## config.mk

```make
export PLATFORM = ihp-sg13g2
export DESIGN_NAME = sdt_mem_slave
export DESIGN_NICKNAME = d
export VERILOG_FILES = /design/src/rtl/sdt_pkg.sv /design/src/rtl/sdt_regfile.sv /design/src/rtl/sdt_mem_slave.sv
export SDC_FILE = /design/constraint.sdc
export NUM_CORES = 2
export LEC_CHECK = 0
export ABC_AREA = 1
export BUFFER_PORTS_ARGS = -buffer_cell sg13g2_buf_4
export CELL_PAD_IN_SITES_DETAIL_PLACEMENT = 0
export CELL_PAD_IN_SITES_GLOBAL_PLACEMENT = 1
export CORE_ASPECT_RATIO = 1.4
export CORE_MARGIN = 22
export CORE_UTILIZATION = 45
export DETAILED_ROUTE_END_ITERATION = 7
export GPL_ROUTABILITY_DRIVEN = 0
export PLACE_DENSITY = 0.82
export RECOVER_POWER = 100
export SLEW_MARGIN = 20
export SYNTH_ARGS = -nofsm -noshare
export SYNTH_HDL_FRONTEND = slang
export SYNTH_SLANG_ARGS = --single-unit
```

## constraint.sdc

```tcl
create_clock -name clk -period 40.2 [get_ports clk]
set_input_delay 8.04 -clock clk [delete_from_list [all_inputs] [get_ports clk]]
set_output_delay 8.04 -clock clk [all_outputs]
set_load 0.005 [all_outputs]
```

## src/rtl/sdt_pkg.sv

```systemverilog
`default_nettype none
// ============================================================================
//  Module      : sdt_pkg
//  Description : Shared types and constants for the SDT memory slave.
//  Revision    : 1.0  initial release
// ============================================================================
package sdt_pkg;

  // Slave transfer phases.
  typedef enum logic [1:0] {
    IDLE = 2'd0,
    WAIT = 2'd1,
    ACK  = 2'd2
  } sdt_state_e;

  // Operation latched from the request pins.
  typedef enum logic [1:0] {
    SDT_RD  = 2'd0,
    SDT_WR  = 2'd1,
    SDT_BAD = 2'd2
  } sdt_op_e;

  // Largest supported WAIT_STATES value.
  localparam int SDT_MAX_WAIT = 15;

  // Both strobes high at once is a protocol violation.
  function automatic sdt_op_e sdt_decode_op(input logic i_rd, input logic i_wr);
    sdt_op_e w_op;
    if (i_rd && i_wr)   w_op = SDT_BAD;
    else if (i_wr)      w_op = SDT_WR;
    else                w_op = SDT_RD;
    return w_op;
  endfunction

endpackage
`default_nettype wire

```

## src/rtl/sdt_regfile.sv

```systemverilog
`default_nettype none
// ============================================================================
//  Module      : sdt_regfile
//  Description : DEPTH x DATA_WIDTH register file, synchronous write,
//                asynchronous clear, combinational read.
//  Revision    : 1.0  initial release
// ============================================================================
module sdt_regfile
  import sdt_pkg::*;
#(
  parameter int DEPTH      = 256,
  parameter int DATA_WIDTH = 8,
  parameter int IDX_WIDTH  = 8
) (
  input  logic                  clk,
  input  logic                  rst,
  input  logic                  i_we,
  input  logic [IDX_WIDTH-1:0]  i_waddr,
  input  logic [DATA_WIDTH-1:0] i_wdata,
  input  logic [IDX_WIDTH-1:0]  i_raddr,
  output logic [DATA_WIDTH-1:0] o_rdata
);

  logic [DATA_WIDTH-1:0] r_mem [DEPTH];

  // Storage: whole array cleared by reset, one word written per enabled edge.
  always_ff @(posedge clk or posedge rst) begin
    if (rst) begin
      for (int i = 0; i < DEPTH; i++) begin
        r_mem[i] <= '0;
      end
    end else if (i_we) begin
      r_mem[i_waddr] <= i_wdata;
    end
  end

  assign o_rdata = r_mem[i_raddr];

endmodule
`default_nettype wire

```

## src/rtl/sdt_mem_slave.sv

```systemverilog
`default_nettype none
// ============================================================================
//  Module      : sdt_mem_slave
//  Description : SDT slave endpoint with internal memory, programmable wait
//                states and error response for bad/out-of-range requests.
//  Revision    : 1.0  initial release
// ============================================================================
module sdt_mem_slave
  import sdt_pkg::*;
#(
  parameter int ADDR_WIDTH  = 8,
  parameter int DATA_WIDTH  = 8,
  parameter int DEPTH       = 256,
  parameter int WAIT_STATES = 0
) (
  input  logic                  clk,
  input  logic                  rst,
  input  logic                  rd,
  input  logic                  wr,
  input  logic [ADDR_WIDTH-1:0] addr,
  input  logic [DATA_WIDTH-1:0] wr_data,
  output logic [DATA_WIDTH-1:0] rd_data,
  output logic                  ack,
  output logic                  err
);

  localparam int c_CNT_WIDTH = (WAIT_STATES > 0) ? $clog2(WAIT_STATES + 1) : 1;
  localparam int c_IDX_WIDTH = (DEPTH > 1) ? $clog2(DEPTH) : 1;
  localparam logic [c_CNT_WIDTH-1:0] c_CNT_LOAD  = c_CNT_WIDTH'(WAIT_STATES);
  localparam logic [ADDR_WIDTH:0]    c_DEPTH_EXT = (ADDR_WIDTH + 1)'(DEPTH);

  generate
    if (DEPTH < 1 || DEPTH > (2 ** ADDR_WIDTH)) begin : g_bad_depth
      $fatal(1, "sdt_mem_slave: DEPTH must be in 1..2**ADDR_WIDTH");
    end
    if (WAIT_STATES < 0 || WAIT_STATES > SDT_MAX_WAIT) begin : g_bad_wait
      $fatal(1, "sdt_mem_slave: WAIT_STATES must be in 0..15");
    end
  endgenerate

  sdt_state_e             r_state, w_state_nxt;
  logic [c_CNT_WIDTH-1:0] r_cnt,   w_cnt_nxt;
  sdt_op_e                r_op;
  logic [ADDR_WIDTH-1:0]  r_addr;
  logic [DATA_WIDTH-1:0]  r_wdata;
  logic [DATA_WIDTH-1:0]  r_rd_data, w_rd_data_nxt;
  logic                   r_ack,   w_ack_nxt;
  logic                   r_err,   w_err_nxt;
  logic                   w_latch;
  logic                   w_we;
  logic                   w_in_range;
  logic [DATA_WIDTH-1:0]  w_mem_rdata;

  assign w_in_range = ({1'b0, r_addr} < c_DEPTH_EXT);

  sdt_regfile #(
    .DEPTH      (DEPTH),
    .DATA_WIDTH (DATA_WIDTH),
    .IDX_WIDTH  (c_IDX_WIDTH)
  ) u_regfile (
    .clk     (clk),
    .rst     (rst),
    .i_we    (w_we),
    .i_waddr (r_addr[c_IDX_WIDTH-1:0]),
    .i_wdata (r_wdata),
    .i_raddr (r_addr[c_IDX_WIDTH-1:0]),
    .o_rdata (w_mem_rdata)
  );

  // State, counter, request latch and registered outputs.
  always_ff @(posedge clk or posedge rst) begin
    if (rst) begin
      r_state   <= IDLE;
      r_cnt     <= '0;
      r_op      <= SDT_RD;
      r_addr    <= '0;
      r_wdata   <= '0;
      r_rd_data <= '0;
      r_ack     <= 1'b0;
      r_err     <= 1'b0;
    end else begin
      r_state   <= w_state_nxt;
      r_cnt     <= w_cnt_nxt;
      r_rd_data <= w_rd_data_nxt;
      r_ack     <= w_ack_nxt;
      r_err     <= w_err_nxt;
      if (w_latch) begin
        r_op    <= sdt_decode_op(rd, wr);
        r_addr  <= addr;
        r_wdata <= wr_data;
      end
    end
  end

  // Next state and ACK-entry actions. Every request spends at least one cycle
  // in WAIT; loading the counter with WAIT_STATES puts ack WAIT_STATES+1 edges
  // after the sampling edge and keeps the ACK cycle from re-sampling a held request.
  always_comb begin
    w_state_nxt   = r_state;
    w_cnt_nxt     = r_cnt;
    w_latch       = 1'b0;
    w_ack_nxt     = 1'b0;
    w_err_nxt     = 1'b0;
    w_rd_data_nxt = r_rd_data;
    w_we          = 1'b0;
    case (r_state)
      IDLE: begin
        if (rd || wr) begin
          w_latch     = 1'b1;
          w_state_nxt = WAIT;
          w_cnt_nxt   = c_CNT_LOAD;
        end
      end
      WAIT: begin
        if (r_cnt == '0) begin
          w_state_nxt = ACK;
          w_ack_nxt   = 1'b1;
          case (r_op)
            SDT_RD: begin
              if (w_in_range) begin
                w_rd_data_nxt = w_mem_rdata;
              end else begin
                w_rd_data_nxt = '0;
                w_err_nxt     = 1'b1;
              end
            end
            SDT_WR: begin
              if (w_in_range) w_we = 1'b1;
              else            w_err_nxt = 1'b1;
            end
            default: w_err_nxt = 1'b1;
          endcase
        end else begin
          w_cnt_nxt = r_cnt - 1'b1;
        end
      end
      ACK:     w_state_nxt = IDLE;
      default: w_state_nxt = IDLE;
    endcase
  end

  assign rd_data = r_rd_data;
  assign ack     = r_ack;
  assign err     = r_err;

endmodule
`default_nettype wire

```

---- Word level (Yosys, flattened, before mapping) ----
Index checks and enable logic that the tools add are counted.
W data, S select, Z words.
operators by class
  reductions and logical operators ........ 10
  equal/unequal tests ..................... 4
  magnitude comparators ................... 2
  add/sub/neg operators ................... 1
  bitwise operators ....................... 2
  muxes and demuxes ....................... 24
operators by type and width
  cell                   number
  $bwmux W2048           1
  $bmux W8 S8            1
  $demux W8 S8           1
  $mux W8                3
  $mux W1                13
  $ge A9 B9 Y1 const B   1
  $lt A9 B1 Y1 const B   1
  $not A8 Y9             1
  $mux W2                3
  $eq A2 B1 Y1 const B   2
  $logic_not A2 Y1       2
  $ne A2 B2 Y1 const B   2
  $pmux W2 S2            1
  $reduce_and A2 Y1      2
  $reduce_and A3 Y1      1
  $logic_and A1 B1 Y1    2
  $pmux W1 S2            1
  $reduce_bool A2 Y1     1
  $reduce_or A2 Y1       1
  $logic_or A1 B1 Y1     1
  $not A1 Y1             1
  $sub A1 B1 Y1 const B  1
word-level totals
  register bits after elaboration ......... 2,079
  bits of input ports ..................... 20

---- Depth between registers and ports, before layout ----
  word-level depth ........................ 6
  mapped depth ............................ 19

---- Cells and area by module ----
A second synthesis with hierarchy kept.
second synthesis, totals
  cells, all modules ...................... 12,278
  area total of the unflattened synthesis .. 199,545.9 sq um
modules (own cells, without submodules)
  module         sequential area each (sq um)  area an instance (sq um)  cells each  times used
  sdt_regfile    100,329.1                     197,321.4                 12,152      1
  sdt_mem_slave  1,469.7                       2,224.4                   126         1

---- Worst setup path after synthesis ----
No wires, ideal clock.
  path type ............................... input port to flip-flop
  start point ............................. input wr
  end point ............................... register r_addr[6]
  buffers on the path ..................... 2
  data required time ...................... 40.078 ns
  slack ................................... 31.529 ns
  arrival time ............................ 8.550 ns
  stages .................................. 4
  cells stage by stage .................... o21ai_1 buf_1 buf_1 mux2_1
on the way
  longest elaborated chain between the ends .. 3
RTL lines
  what                    line                  RTL
  start: declaration      sdt_mem_slave.sv:19   input logic wr,
  $logic_or A1 B1 Y1      sdt_mem_slave.sv:108  if (rd || wr) begin
  $mux W1                 sdt_mem_slave.sv:108
  $mux W1                 sdt_mem_slave.sv:106  case (r_state)
  end signal: assignment  sdt_mem_slave.sv:89   r_addr <= addr;
  end: declaration        sdt_mem_slave.sv:44   logic [ADDR_WIDTH-1:0] r_addr;
No other way between the ends.
A chain may end at the register's enable or synchronous reset.

==> flow_metrics.env <==
export IMPL_status="complete, but fails checks"
export IMPL_violations="max-fanout violations"
export IMPL_ff2ff_setup_slack_ps=35380
export IMPL_cp_start_kind="input port"
export IMPL_io_buffers=29
export IMPL_drtIter0Drc=6023
export IMPL_min_period_ps=11380
export IMPL_clk_transition_reported_paths_ps=20
export IMPL_grt_max_degree=9
export IMPL_antenna_found_initial=9
export IMPL_mostFrequentLayoutCells="nand2_1 (4213), o21ai_1 (2411), dfrbpq_1 (2078)"
export IMPL_timing_hold_ws_ps=285
export IMPL_combPwrFrac=0.178
export IMPL_dp_hpwl_um=331000
export IMPL_grt_pass1_wl_um=644000
export IMPL_period_share=0.283
export IMPL_fin_skew_ps=17.9
export IMPL_layout_cells_most_common="nand2_1"
export IMPL_utilization=0.471
export IMPL_worstHoldPathCells=2
export IMPL_grt_remaining_overflow=0
export IMPL_final_area_um2=200000
export IMPL_num_vias=87400
export IMPL_critPathKind="input port to async pin"
export IMPL_layout_drive_gt1_share=0.0463
export IMPL_slowest_delay_ps=340
export IMPL_cts_resized=0
export IMPL_worst_hold_path_type="flip-flop to flip-flop"
export IMPL_fmax_ghz=0.0878
export IMPL_rsz0062_at_grt="false"
export IMPL_viasPerCell=6.77
export IMPL_yosys_warnings=1
export IMPL_die_h_um=817
export IMPL_switching_share=0.258
export IMPL_critPathArrivalTime_ps=11630
export IMPL_place_area_um2=184000
export IMPL_hold_viol=0
export IMPL_synth_cell_types=26
export IMPL_ir_worst_vdd_uv=1700
export IMPL_synthToLayoutAreaGrowth_pct=4.31
export IMPL_reg2regPathDepth=12
export IMPL_rr_startpoint="r_addr[1]"
export IMPL_cts_made_buffers=333
export IMPL_cts_setup_buffers=0
export IMPL_r2r_end="u_regfile.r_mem[1552]"
export IMPL_num_rows=204
export IMPL_switchingPower_mw=1.62
export IMPL_max_slew_margin=0.553
export IMPL_die_area_um2=487000
export IMPL_syn_area_um2=192000
export IMPL_setup_tns_ps=0
export IMPL_die_w_um=596
export IMPL_critPathMostFrequentCell="buf_1"
export IMPL_root_buffer="buf_16"
export IMPL_leakagePower_nw=15100
export IMPL_fin_nets=12900
export IMPL_internal_power_mw=4.63
export IMPL_ant_nets=0
export IMPL_wl_metal3_um=184000
export IMPL_avgSynthCellArea_um2=16.0
export IMPL_ys_seq_elements=2078
export IMPL_floorplan_initialDensity=0.451
export IMPL_tightest_slew_ps=1120
export IMPL_clkPwrFrac=0.315
export IMPL_wire_per_inst_um=34.1
export IMPL_path_buf_inv=14
export IMPL_path_delay_family="buffers and inverters"
export IMPL_wirelength_metal2_um=225000
export IMPL_worst_setup_path_end_kind="async pin"
export IMPL_worst_ep_required_time_ps=40450
export IMPL_crit_slowest_cell="buf_1"
export IMPL_routed_wl_metal4_um=30600
export IMPL_path_cells="dlygate4sd2_1 > inv_1 > buf_1 > buf_1 > buf_1 > buf_1 > buf_1 > buf_1 > buf_1 > buf_1 > buf_1 > buf_1 > buf_1 > buf_1"
export IMPL_coreArea_um2=425000
export IMPL_grt_usage=0.113
export IMPL_num_tap_cells=0
export IMPL_syn_inst=12000
export IMPL_grt_pass1_vias=83200
export IMPL_yosysSeqAreaShare=0.531
export IMPL_drt_pass1_iterations=7
export IMPL_setup_viol=0
export IMPL_fanout_violations=1
export IMPL_cts_sinks=2078
export IMPL_clockBufferDepth=4
export IMPL_drc=0
export IMPL_drv_slew=0
export IMPL_seqPwrFrac=0.508
export IMPL_clock_latency_ps=440
export IMPL_nFillCells=24800
export IMPL_cts_tree="built"
export IMPL_drt_total_wl_um=440000
export IMPL_syn_num_nets=12000
export IMPL_p_per_area_nw_per_um2=31.3
export IMPL_holdPathEnd="u_regfile.r_mem[49]"
export IMPL_hold_buffers=0
export IMPL_crit_fanout=8
export IMPL_pin_count=30
export IMPL_maxCapViolations=0
export IMPL_cts_htree_levels=6
export IMPL_hold_path_startpoint="u_regfile.r_mem[49]"
export IMPL_power_mw=6.26
==> power groups by stage <==
stage / registers [mW] / clock network, mW / logic, mW
global placement: 3.20 / 0 / 1.10
finish: 3.18 / 1.97 / 1.11
detailed placement: 3.20 / 0 / 1.11
floorplan: 3.34 / 0 / 0.852
CTS: 3.18 / 1.95 / 1.11
global route: 3.19 / 2.02 / 1.21
==> through the flow <==
stage / cells / setup WS, ps
detailed placement: 12500 / 28670
global placement: 12500 / 28710
CTS: 12900 / 29270
global route: 12900 / 28810
floorplan: 12000 / 14560
finish: 12900 / 28820
==> state kept, by name, summed over array words and instances (netlist names) <==
signal / cells
r_state: 2
r_wdata: 8
rd_data: 8
r_op: 2
r_addr: 8
err: 1
u_regfile.r_mem: 2048
ack: 1
==> how the worst max path moves through the flow <==
stage	startpoint	end	slack (ps)	cells after the start
5_1_grt	rst	u_regfile.r_mem[1923]	28810	14
2_1_floorplan	rst	ack	14560	1
4_1_cts	rst	u_regfile.r_mem[1947]	29270	14
6_report	rst	u_regfile.r_mem[1923]	28820	14
3_3_place_gp	rst	u_regfile.r_mem[1931]	28710	14
3_5_place_dp	rst	u_regfile.r_mem[1921]	28670	14
==> synth_stat cells <==
cell / instances / area [µm²]
o21ai_1: 2411 / 21900
a22oi_1: 193 / 2090
nand2b_1: 3 / 27.2
a21oi_2: 12 / 174
nand3_1: 127 / 1150
nor2b_2: 4 / 50.8
buf_4: 413 / 5990
nand2_1: 4108 / 29800
inv_2: 6 / 43.5
a21oi_1: 116 / 1050
nor3_1: 1 / 9.07
buf_1: 232 / 1680
nor3_2: 4 / 65.3
nor2_1: 1009 / 7320
inv_1: 385 / 2100
buf_8: 391 / 9220
mux2_1: 2 / 36.3
nor2_2: 168 / 1830
inv_16: 2 / 68.9
nand2_2: 161 / 1750
buf_2: 50 / 454
and2_1: 1 / 9.07
nor2b_1: 20 / 181
dlygate4sd2_1: 6 / 87.1
dfrbpq_1: 2078 / 102000
buf_16: 66 / 2990
==> layout make-up <==
class,instances,area [µm²],area share
diodes,7,38.1,0.000190
flip-flops and latches,2078,102000,0.509
repair buffers,1738,12800,0.0640
inverters,393,2170,0.0108
clock buffers,361,16400,0.0818
multi-input cells,8340,67000,0.335
clock inverters,1,7.26,0.0000363
==> cell families (layout without fill, tap and decap cells) <==
| group | count (synthesis) | after routing | share of synthesized area |
|---|---|---|---|
| and+or+nand+nor | 5606 | 5606 | 0.220 |
| buffers and inverters | 1551 | 2493 | 0.118 |
| other | 0 | 7 | 0 |
| AOI/OAI and AO/OA | 2732 | 2732 | 0.131 |
| muxes | 2 | 2 | 0.000189 |
| DFF | 2078 | 2078 | 0.531 |
==> worst reg2reg max path, delay by kind of cell, from the launching register on <==
family          cells  stage delay (ps)
flops               1              360
compound gates      1              120
buf+inv             7             2240
simple gates        4             1970
==> metal layers <==
metal / share of wire / global-route usage
Metal2: 0.51 / 0.286
Metal3: 0.42 / 0.169
Metal4: 0.069 / 0.00679
Metal5: 0.00072 / 0
Note: power is estimated with default switching activity, not from simulation.
